**src/rtl/sap_pkg.sv**
```systemverilog
// Shared definitions for the SAP-1 style microcode controller.
// Opcode values, T-state encoding, control-word bit positions and the idle word.
// Imported by the step counter and the decode top level.
package sap_pkg;

  localparam int NUM_STEPS = 5;
  localparam int CTRL_W    = 13;

  // Instruction opcodes (upper nibble of the instruction register)
  localparam logic [3:0] OP_NOP = 4'h0;
  localparam logic [3:0] OP_LDA = 4'h1;
  localparam logic [3:0] OP_ADD = 4'h2;
  localparam logic [3:0] OP_SUB = 4'h3;
  localparam logic [3:0] OP_STA = 4'h4;
  localparam logic [3:0] OP_LDI = 4'h5;
  localparam logic [3:0] OP_JMP = 4'h6;
  localparam logic [3:0] OP_JC  = 4'h7;
  localparam logic [3:0] OP_JZ  = 4'h8;
  localparam logic [3:0] OP_OUT = 4'hE;
  localparam logic [3:0] OP_HLT = 4'hF;

  // T-states of one instruction
  typedef enum logic [2:0] {
    T0 = 3'd0,
    T1 = 3'd1,
    T2 = 3'd2,
    T3 = 3'd3,
    T4 = 3'd4
  } step_t;

  // Bit positions inside the active-low control word
  localparam int CO_N = 12;
  localparam int MI_N = 11;
  localparam int RO_N = 10;
  localparam int RI_N = 9;
  localparam int II_N = 8;
  localparam int IO_N = 7;
  localparam int AI_N = 6;
  localparam int AO_N = 5;
  localparam int BI_N = 4;
  localparam int EO_N = 3;
  localparam int FI_N = 2;
  localparam int J_N  = 1;
  localparam int OI_N = 0;

  // Every strobe inactive
  localparam logic [CTRL_W-1:0] CTRL_IDLE = '1;

endpackage

```
**src/rtl/sap_step_counter.sv**
```systemverilog
// T-state counter: cycles T0..T4, freezes at T2 once a halt is requested.
// The halted state is sticky and only cleared by the asynchronous reset.
// Reset forces T0 immediately, abandoning any instruction in flight.
module sap_step_counter
  import sap_pkg::*;
(
  input  logic  clk,
  input  logic  rst_n,
  input  logic  halt_req,
  output step_t step,
  output logic  halted
);

  // Advance one T-state per clock unless halting; halting latches forever
  always_ff @(posedge clk or negedge rst_n) begin
    if (!rst_n) begin
      step   <= T0;
      halted <= 1'b0;
    end else if (halted || halt_req) begin
      halted <= 1'b1;
    end else begin
      case (step)
        T0:      step <= T1;
        T1:      step <= T2;
        T2:      step <= T3;
        T3:      step <= T4;
        default: step <= T0;
      endcase
    end
  end

endmodule

```
**src/rtl/sap_controller.sv**
```systemverilog
// SAP-1 microcode controller: decodes T-state, opcode and flags into control strobes.
// Outputs are combinational from the registered step/halt state (zero added latency).
// No backpressure; HLT freezes the sequencer at T2 until reset.
module sap_controller
  import sap_pkg::*;
#(
  parameter int NUM_STEPS = 5
) (
  input  logic        clk,
  input  logic        rst_n,
  input  logic [3:0]  opcode,
  input  logic [1:0]  flags,
  output logic [12:0] ctrl_n,
  output logic        ce,
  output logic        su,
  output logic        hlt,
  output logic [2:0]  step
);

  step_t cur_step;
  logic  halted;
  logic  halt_req;

  // HLT takes effect during its own T2 so the indicator rises with no delay
  assign halt_req = (cur_step == T2) && (opcode == OP_HLT);
  assign hlt      = halted || halt_req;
  assign step     = cur_step;

  sap_step_counter u_step (
    .clk      (clk),
    .rst_n    (rst_n),
    .halt_req (halt_req),
    .step     (cur_step),
    .halted   (halted)
  );

  // Microcode decode; anything not explicitly enabled stays inactive
  always_comb begin
    ctrl_n = CTRL_IDLE;
    ce     = 1'b0;
    su     = 1'b0;
    if (!halted) begin
      case (cur_step)
        T0: begin
          ctrl_n[CO_N] = 1'b0;
          ctrl_n[MI_N] = 1'b0;
        end
        T1: begin
          ctrl_n[RO_N] = 1'b0;
          ctrl_n[II_N] = 1'b0;
          ce           = 1'b1;
        end
        T2: begin
          case (opcode)
            OP_LDA, OP_ADD, OP_SUB, OP_STA: begin
              ctrl_n[IO_N] = 1'b0;
              ctrl_n[MI_N] = 1'b0;
            end
            OP_LDI: begin
              ctrl_n[IO_N] = 1'b0;
              ctrl_n[AI_N] = 1'b0;
            end
            OP_JMP: begin
              ctrl_n[IO_N] = 1'b0;
              ctrl_n[J_N]  = 1'b0;
            end
            OP_JC: begin
              // carry is only looked at here, so later flag changes are ignored
              ctrl_n[IO_N] = !flags[1];
              ctrl_n[J_N]  = !flags[1];
            end
            OP_JZ: begin
              ctrl_n[IO_N] = !flags[0];
              ctrl_n[J_N]  = !flags[0];
            end
            OP_OUT: begin
              ctrl_n[AO_N] = 1'b0;
              ctrl_n[OI_N] = 1'b0;
            end
            default: ;
          endcase
        end
        T3: begin
          case (opcode)
            OP_LDA: begin
              ctrl_n[RO_N] = 1'b0;
              ctrl_n[AI_N] = 1'b0;
            end
            OP_ADD, OP_SUB: begin
              ctrl_n[RO_N] = 1'b0;
              ctrl_n[BI_N] = 1'b0;
              su           = (opcode == OP_SUB);
            end
            OP_STA: begin
              ctrl_n[AO_N] = 1'b0;
              ctrl_n[RI_N] = 1'b0;
            end
            default: ;
          endcase
        end
        T4: begin
          if (opcode == OP_ADD || opcode == OP_SUB) begin
            ctrl_n[EO_N] = 1'b0;
            ctrl_n[AI_N] = 1'b0;
            ctrl_n[FI_N] = 1'b0;
            su           = (opcode == OP_SUB);
          end
        end
        default: ;
      endcase
    end
  end

endmodule

```
**config.mk**
```make
export PLATFORM = ihp-sg13g2
export DESIGN_NAME = sap_controller
export DESIGN_NICKNAME = d
export VERILOG_FILES = /design/src/rtl/sap_pkg.sv /design/src/rtl/sap_step_counter.sv /design/src/rtl/sap_controller.sv
export SDC_FILE = /design/constraint.sdc
export NUM_CORES = 1
export LEC_CHECK = 0
export BUFFER_PORTS_ARGS = -buffer_cell sg13g2_buf_2
export CAP_MARGIN = 0
export CORE_AREA = 18 18 81 84
export DETAILED_ROUTE_END_ITERATION = 10
export DIE_AREA = 0 0 99 102
export PLACE_DENSITY = 0.48
export SLEW_MARGIN = 20
export SYNTH_ARGS = -nofsm -noshare
export SYNTH_HDL_FRONTEND = slang
export SYNTH_SLANG_ARGS = --single-unit
```
**constraint.sdc**
```tcl
create_clock -name clk -period 2.49 [get_ports clk]
set_input_delay 0.747 -clock clk [delete_from_list [all_inputs] [get_ports clk]]
set_output_delay 0.747 -clock clk [all_outputs]
set_load 0.01 [all_outputs]
```
== Yosys cells after proc, flatten, opt, wreduce, memory -nomap -nowiden ==
Cells that the tools add are included.
Storage, ports and cells
  bits in registers: 4
  output and inout port bits: 19
Operators by class
  equal/unequal tests: 14
  multiplexer cells: 30
  reduce and logical (&&, ||, !) cells: 10
Operator list (count)
  $mux W1: 18
  $eq A4 B3 Y1 const B: 4
  $mux W13: 1
  $eq A4 B4 Y1 const B: 3
  $pmux W3 S4: 1
  $pmux W1 S3: 3
  $eq A4 B2 Y1 const B: 2
  $pmux W1 S2: 4
  $eq A3 B2 Y1 const B: 2
  $mux W2: 3
  $reduce_or A6 Y1: 1
  $eq A4 B1 Y1 const B: 1
  $reduce_or A4 Y1: 1
  $eq A3 B1 Y1 const B: 1
  $eq A3 B3 Y1 const B: 1
  $logic_not A3 Y1: 1
  $reduce_or A3 Y1: 1
  $logic_not A1 Y1: 2
  $logic_or A1 B1 Y1: 2
  $reduce_or A2 Y1: 1
  $logic_and A1 B1 Y1: 1

== Depth between registers and ports, before layout ==
Gate-level depths: netlist of the first run.
  word-level depth: 5
  depth in mapped cells: 4
  depth with buffers taken out: 4

== By module ==
Synthesis of the first run repeated with hierarchy kept, for this count alone.
Second synthesis, totals
  cells, all modules: 67
  area total of the unflattened synthesis: 898.0 um^2
Modules (own cells, without submodules)
  sap_controller: times used 1, cells each 51, area an instance 560.5 um^2, sequential area each 0.0 um^2
  sap_step_counter: times used 1, cells each 16, area an instance 337.5 um^2, sequential area each 196.0 um^2

== Worst setup path after synthesis of the first run ==
No wires, ideal clock.
  path type: in2out
  from: in opcode[1]
  to: out ctrl_n[3]
  arrival time: 1.164 ns
  setup slack: 0.579 ns
  cell stages on the path: 4
  cells stage by stage: inv_1 -> nor4_2 -> nand2_1 -> buf_1
On the way
  cells in the longest elaborated chain, start to end: 5
  elaborated cells on any way between the ends: 6
  those cells by class: eq/ne (2); mux (3); reduce/logical (1)
Ends and longest elaborated chain
  start, declared: line sap_controller.sv:11  | input logic [3:0] opcode,
  $eq A4 B2 Y1: line sap_controller.sv:102  | if (opcode == OP_ADD || opcode == OP_SUB) begin
  $logic_or A1 B1 Y1 *: line sap_controller.sv:102
  $mux W2 *: line sap_controller.sv:102
  $mux W2 *: line sap_controller.sv:43  | case (cur_step)
  $mux W13 *: line sap_controller.sv:42  | if (!halted) begin
  end, declared: line sap_controller.sv:13  | output logic [12:0] ctrl_n,
Mark *: on every way between the ends. The rest lies on a longest branch, timed or not.

== Worst setup path after layout of the first run ==
  from: in opcode[2]
  to: out ctrl_n[11]
On the way
  cells in the longest elaborated chain, start to end: 5
  elaborated cells on any way between the ends: 8
  those cells by class: eq/ne (4); mux (3); reduce/logical (1)
Ends and longest elaborated chain
  $eq A4 B2 Y1 (tied with other cells): line sap_controller.sv:54  | case (opcode)
  $reduce_or A4 Y1 *
  $mux W1 *: line sap_controller.sv:54
  $pmux W1 S2 *: line sap_controller.sv:43
  $mux W13 *: line sap_controller.sv:42
Marked as above.

==> results of run 1 <==
## sequential cells by signal, summed over array words and instances, names as in the netlist
signal and cells:
u_step.step 3, u_step.halted 1
## through the flow
| stage | worst slack (ps) | util | std cells | hold WS [ps] |
|---|---|---|---|---|
| CTS | 326 | 0.271 | 101 | 391 |
| finish | 320 | 0.271 | 101 | 386 |
| floorplan | 579 | - | 71 | 350 |
| detailed placement | 328 | 0.265 | 98 | 381 |
| global route | 250 | 0.271 | 101 | 421 |
| global placement | 351 | 0.265 | 98 | 378 |
## report_power, final
part           internal [uW]  switching, uW
Clock                   23.4           15.0
Combinational           85.2            128
Sequential               128           31.0
Total                    237            174
## routing by layer
layer	GRT usage	vias to the layer above	wire length [um]
Metal5	0	-	0
Metal4	0	0	4
Metal3	0.0606	2	1200
Metal2	0.0790	265	1080
Metal1	-	305	-
## tightest hold or removal path, cell delays in order, from the launching register on
cell and delay (ps):
dfrbpq_1 250, nand2_1 60, o21ai_1 40
## cells in the final DEF (no fill, tap or decap)
cell	n
buf_2	29
inv_1	9
nand2_1	9
nor2_1	8
o21ai_1	7
nand4_1	4
dfrbpq_1	4
nand2_2	3
nand3_1	3
nor4_2	3
a21oi_1	3
nor3_1	3
buf_1	3
nor4_1	2
or2_1	2
nor3_2	1
nand2b_1	1
nand3b_1	1
a21o_1	1
a21oi_2	1
and2_1	1
inv_2	1
and3_1	1
xnor2_1	1
## Yosys cell counts (2+ instances only)
cell      n
nor4_2    3
a21oi_1   3
o21ai_1   7
nand3_1   3
nor2_1    8
nor4_1    2
nand4_1   4
or2_1     2
nand2_1   9
inv_1     9
dfrbpq_1  4
nand2_2   3
nor3_1    3
## logic make-up (layout without fill, tap and decap cells)
| kind of cell | count (synthesis) | after routing | share of synthesized area |
|---|---|---|---|
| AO/OA/AOI/OAI | 12 | 12 | 0.143 |
| XOR/XNOR | 1 | 1 | 0.0176 |
| buffers and inverters | 12 | 42 | 0.0945 |
| flip-flops | 4 | 4 | 0.237 |
| AND/OR/NAND/NOR | 42 | 42 | 0.508 |
## layout make-up
cell class | instances | share of cell area
clock buffer | 3 | 0.0250
inverter | 10 | 0.0517
multi-input combinational | 55 | 0.507
sequential | 4 | 0.180
timing repair buffer | 29 | 0.237
## worst min-delay path by stage
stage | from | to | slack [ps]
floorplan | u_step.halted | u_step.step[1] | 350
global placement | u_step.step[1] | u_step.step[1] | 380
detailed placement | u_step.step[1] | u_step.step[1] | 380
CTS | u_step.step[1] | u_step.step[1] | 390
global route | u_step.step[1] | u_step.step[1] | 420
finish | u_step.step[1] | u_step.step[1] | 390
==> reports/results.ini, run 1 <==
[run_status]
status=completed

[clock_tree]
htree_levels=1
postCtsSetupRepairBufs=0
cts_hold_buffers=0
clk_pin_slew_ps=30
cts_sinks=4
cts_resized=0
cts-root-buf=buf_2
clock_latency_ps=140
cts_inserted_buffers=3
cts_buffer_depth=2
cts_tree=built

[critical_path]
cp_slowest_stage_delay_ps=220
arrival_ps=1420
crit_end=ctrl_n[11]
timing.rr.start=u_step.halted
r2r-end=u_step.step[2]
crit_path_max_fanout=8
critPathTopFamily=simple AND/OR/NAND/NOR gates
crit_path_end_kind=output pin
start_kind=primary input
setup.worst_path.start=opcode[2]
rrSetupSlack_ps=1680
worstPathRequired_ps=1740
crit_type=primary input to output pin
crit_cells=6
r2r_cells=4
critPathBufInv=3
path_cells=buf_2 -> inv_1 -> nor4_1 -> nand3b_1 -> nand2_1 -> buf_2
critPathSlowestCell=nor4_1
crit_top_cell=buf_2

[pwr]
leakage_uw=0.182
peakVddDrop_uv=719
power_density_nw_per_um2=377
total_power_uw=410

[routing]
drt-initial-drc-count=26
firstDrtPassIters=4
vias_per_cell=5.66
final_antenna_net_count=0
drc=0
routedWlPerCell_um=22.5
vias=572
routed_wirelength_um=2280

[logic_synthesis]
ys.flop_type=dfrbpq_1
synth_top_area_cell=dfrbpq_1
yosys.area.top_type_share=0.237
synth_seq_cells=4
synth.net_count=79
yosysWarnings=1
avgSynthCellArea_um2=11.6
ys_top_cells_by_area=dfrbpq_1 (24%), nand2_1 (7.9%), nor4_2 (7.9%)
synth_area_um2=826
synthCells=71
ys_seq_area_frac=0.237
synth_cell_types=24

[layout]
final_layout_size_suffix_gt1_frac=0.376
num-fill-cells=305
fin_nets=111
insertedDiodeCount=0
area_growth_pct=31.9
multi_input_area_um2=552
regArea_um2=196
stdcell_area_um2=1090

[global_route]
grt_max_degree=9
grt-ovfl-total=0
grt_pass1_wl_um=3870
antenna_found_initial=0
grt_pass1_vias=631
track_usage=0.0345

[placement]
dpl-instance-area_um2=1060
place.gp.congestion=0.498
dpl.hpwl_um=1940
port_buffers=26

[floorplan]
chipHeight_um=102
start_util=0.206
die_w_um=99
core_area_um2=4010
placementRows=17
io_pins=27
taps=0
dieArea_um2=10100

[sta]
worst_slew_pin_slew_ps=208
fmax_mhz=461
drv_fanout=0
maxSlewViolCount=0
maxSlewHeadroom=0.917
skew_ps=1.27
finalHoldViolations=0
min_period_ps=2170
rsz0062_at_grt=no
setup_viol=0
fin_tns_setup_ps=0
finalCritPeriodShare=0.872

[job]
max-cap-violations=0

[min_path]
hold_class=flip-flop to flip-flop
hold_depth=2

(Power assumes the default switching activity.)
==> inputs of run 2 (changes only) <==
==> constraint.sdc (replaced) <==
create_clock -name clk -period 2.49 [get_ports clk]
set_input_delay 0 -clock clk [delete_from_list [all_inputs] [get_ports clk]]
set_output_delay 0 -clock clk [all_outputs]
set_load 0.01 [all_outputs]
==> reports/results.ini, run 2 (synthesis results as in run 1) <==
[global_route]
grt-ovfl-total=0
grt_max_degree=9
antenna_found_initial=0
grt_pass1_wl_um=3740
track_usage=0.0338
grt_pass1_vias=607

[pwr]
leakage_uw=0.183
total_power_uw=413
peakVddDrop_uv=1650
power_density_nw_per_um2=379

[sta]
min_period_ps=1020
fmax_mhz=984
rsz0062_at_grt=no
worst_slew_pin_slew_ps=201
fin_tns_setup_ps=0
finalHoldViolations=0
maxSlewHeadroom=0.920
setup_viol=0
maxSlewViolCount=0
skew_ps=3.12
finalCritPeriodShare=0.408
drv_fanout=0

[clock_tree]
cts-root-buf=buf_2
clock_latency_ps=140
cts_tree=built
clk_pin_slew_ps=30
cts_sinks=4
htree_levels=1
cts_inserted_buffers=3
postCtsSetupRepairBufs=0
cts_resized=0
cts_hold_buffers=0
cts_buffer_depth=2

[critical_path]
crit_cells=6
critPathTopFamily=simple AND/OR/NAND/NOR gates
arrival_ps=1020
worstPathRequired_ps=2490
crit_end=ctrl_n[4]
start_kind=flip-flop
r2r_cells=4
crit_type=flip-flop to output pin
setup.worst_path.start=u_step.halted
rrSetupSlack_ps=1660
timing.rr.start=u_step.halted
critPathSlowestCell=dfrbpq_1
r2r-end=u_step.step[2]
cp_slowest_stage_delay_ps=180
path_cells=buf_1 -> nor2_1 -> nand2_2 -> inv_1 -> nand4_1 -> buf_2
critPathBufInv=3
crit_path_end_kind=output pin
crit_path_max_fanout=8

[floorplan]
start_util=0.206
io_pins=27
placementRows=17
dieArea_um2=10100
die_w_um=99
core_area_um2=4010
taps=0
chipHeight_um=102

[layout]
mostFrequentLayoutCell=buf_2
fin_nets=111
top_regs=u_step.step x3, u_step.halted x1
insertedDiodeCount=0
top_register=u_step.step
largest_register_ffs=3
final_cell_mix=buf_2 (29), inv_1 (9), nand2_1 (9)
area_growth_pct=31.9
num-fill-cells=301
regArea_um2=196
final_layout_size_suffix_gt1_frac=0.376
multi_input_area_um2=552

[min_path]
hold_class=primary input to async pin

[routing]
final_antenna_net_count=0
vias=567
firstDrtPassIters=4
drt-initial-drc-count=31
routedWlPerCell_um=23.2
routed_wirelength_um=2340
drc=0
vias_per_cell=5.61

[run_status]
status=completed

[placement]
place.gp.congestion=0.528
dpl.hpwl_um=1980
port_buffers=26

[job]
max-cap-violations=0

## run 2: cell counts in the layout (fill, tap and decap cells not counted)
Identical to the previous run, type by type.
## run 2: area by class of cell
type | count | share of cell area
multi-input cells | 55 | 0.507
repair buffers | 29 | 0.237
flip-flops and latches | 4 | 0.180
inverters | 10 | 0.0517
clock buffers | 3 | 0.0250
## run 2: worst min path at each step
| stage | to | slack, ps | cells past startpoint |
|---|---|---|---|
| 2_1_floorplan | ctrl_n[0] | 50 | 1 |
| 3_5_place_dp | u_step.step[2] | 200 | 1 |
| 4_1_cts | u_step.step[1] | 60 | 1 |
| 6_report | u_step.step[1] | 60 | 1 |
| 5_1_grt | u_step.step[1] | 60 | 1 |
| 3_3_place_gp | u_step.step[0] | 210 | 1 |
## run 2: per-stage QoR
| stage | std cells | area (um2) | utilization | hold slack, ps | setup slack (ps) |
|---|---|---|---|---|---|
| 6_report | 101 | 1090 | 0.271 | 62.8 | 1470 |
| 5_1_grt | 101 | 1090 | 0.271 | 59.1 | 1380 |
| 4_1_cts | 101 | 1090 | 0.271 | 62.3 | 1470 |
| 3_5_place_dp | 98 | 1060 | 0.265 | 204 | 1630 |
| 3_3_place_gp | 98 | 1060 | 0.265 | 208 | 1650 |
| 2_1_floorplan | 71 | 826 | - | 45.0 | 1790 |
## run 2: report_power, final
group	total [uW]	switching (uW)	internal [uW]
clock	39.1	15.4	23.5
combinational	217	132	85.2
sequential	157	28.6	128
## run 2: metal layers
layer	track usage	wire (um)	vias to the layer above
Metal1	-	-	306
Metal2	0.0691	1080	257
Metal3	0.0658	1250	4
Metal4	0	13	0
Metal5	0	0	-
==> inputs of run 3 (changes only) <==
==> constraint.sdc (replaced) <==
create_clock -name clk -period 1 [get_ports clk]
set_input_delay 0 -clock clk [delete_from_list [all_inputs] [get_ports clk]]
set_output_delay 0 -clock clk [all_outputs]
set_load 0.01 [all_outputs]
==> reports/results.ini, run 3 (synthesis results as in run 1) <==
[run_status]
status=completed

[routing]
firstDrtPassIters=2
final_antenna_net_count=0
routedWlPerCell_um=22.5
drc=0
vias=575
drt-initial-drc-count=35
vias_per_cell=5.58
routed_wirelength_um=2320

[clock_tree]
cts_inserted_buffers=3
clk_pin_slew_ps=40
cts_buffer_depth=2
cts_hold_buffers=0
cts_sinks=4
clock_latency_ps=140
cts-root-buf=buf_2
cts_tree=built
htree_levels=1

[critical_path]
crit_type=flip-flop to output pin
arrival_ps=890
crit_path_end_kind=output pin
path_cells=nor3_2 -> nand2_2 -> a21oi_2 -> nand4_1 -> buf_2
start_kind=flip-flop
r2r_cells=4
cp_slowest_stage_delay_ps=220
worstPathRequired_ps=1000
crit_path_max_fanout=6
critPathSlowestCell=dfrbpq_2

[layout]
mostFrequentLayoutCell=buf_2
area_growth_pct=35.2
final_util=0.278
final_cell_mix=buf_2 (29), nand2_1 (9), inv_1 (8)
top_regs=u_step.step x3, u_step.halted x1
multi_input_area_um2=555
regArea_um2=203
top_register=u_step.step
fin_nets=113
num-fill-cells=304
largest_register_ffs=3
insertedDiodeCount=0
final_layout_size_suffix_gt1_frac=0.427

[pwr]
internal-power_uw=621
leakage_uw=0.180
p_comb_frac=0.507
peakVddDrop_uv=1880
switchingPower_uw=446
total_power_uw=1070
seq_power_share=0.395
power_switching_share=0.418
power_density_nw_per_um2=957
clkPwrFrac=0.098

[placement]
place.gp.congestion=0.517
dpl.hpwl_um=1950
port_buffers=26

[floorplan]
io_pins=27
taps=0
start_util=0.206
die_w_um=99
core_area_um2=4010
dieArea_um2=10100
chipHeight_um=102
placementRows=17

[global_route]
track_usage=0.0340
grt_max_degree=9
grt-ovfl-total=0
grt_pass1_vias=625
grt_pass1_wl_um=3800
antenna_found_initial=0

[min_path]
hold_class=primary input to async pin

[sta]
finalHoldViolations=0
rsz0062_at_grt=no
setup_viol=0
worst_slew_pin_slew_ps=172
fmax_mhz=1120
maxSlewViolCount=0
finalCritPeriodShare=0.893
min_period_ps=893
worst_hold_slack_ps=60.4
fin_tns_setup_ps=0
skew_ps=6.56
drv_fanout=0
maxSlewHeadroom=0.931

[job]
max-cap-violations=0

[run 3: per-stage QoR]
stage,setup slack [ps],instance area [um2],std cells
3_5_place_dp,189,1060,98
6_report,107,1120,103
4_1_cts,34.3,1090,101
3_3_place_gp,203,1060,98
5_1_grt,6.14,1120,103
2_1_floorplan,301,826,71
[run 3: path summary, 6_finish.rpt]
path                           startpoint              to  slack (ps)
setup / recovery           u_step.step[0]       ctrl_n[7]         110
hold / removal                      rst_n   u_step.halted          60
setup reg to reg           u_step.step[1]  u_step.step[1]         260
hold reg to reg            u_step.step[1]  u_step.step[1]         340
max in group asynchronous           rst_n  u_step.step[2]         910
min in group clk                opcode[0]   u_step.halted         210
[run 3: layout make-up]
type	instances	share of cell area
clock buffer	3	0.0244
inverter	10	0.0520
multi-input combinational	55	0.498
sequential	4	0.182
timing repair buffer	31	0.244
[run 3: per-layer routing]
metal,track usage,wire (um),share of wire
Metal3,0.0635,1250,0.54
Metal2,0.0729,1070,0.46
Metal4,0,2,0.00086
Metal5,0,0,0
[run 3: power groups by stage]
stage               Sequential, uW  Clock (uW)  Combinational, uW
floorplan                      396           0                310
global placement               402           0                531
detailed placement             405           0                528
CTS                            404         105                528
global route                   436         111                614
finish                         422         105                541
[run 3: what timing repair did]
action / in CTS / in global routing
hold endpoints to repair: 0 / 0
setup endpoints to repair: 0 / 8
resized for setup: 0 / 6
setup buffers: 0 / 2
[run 3: worst max-delay path, delay by kind of cell (launching register included)]
family	cells	cell delay, ps
and+or+nand+nor	3	360
DFF	1	220
buffers and inverters	1	110
AOI/OAI and AO/OA	1	70
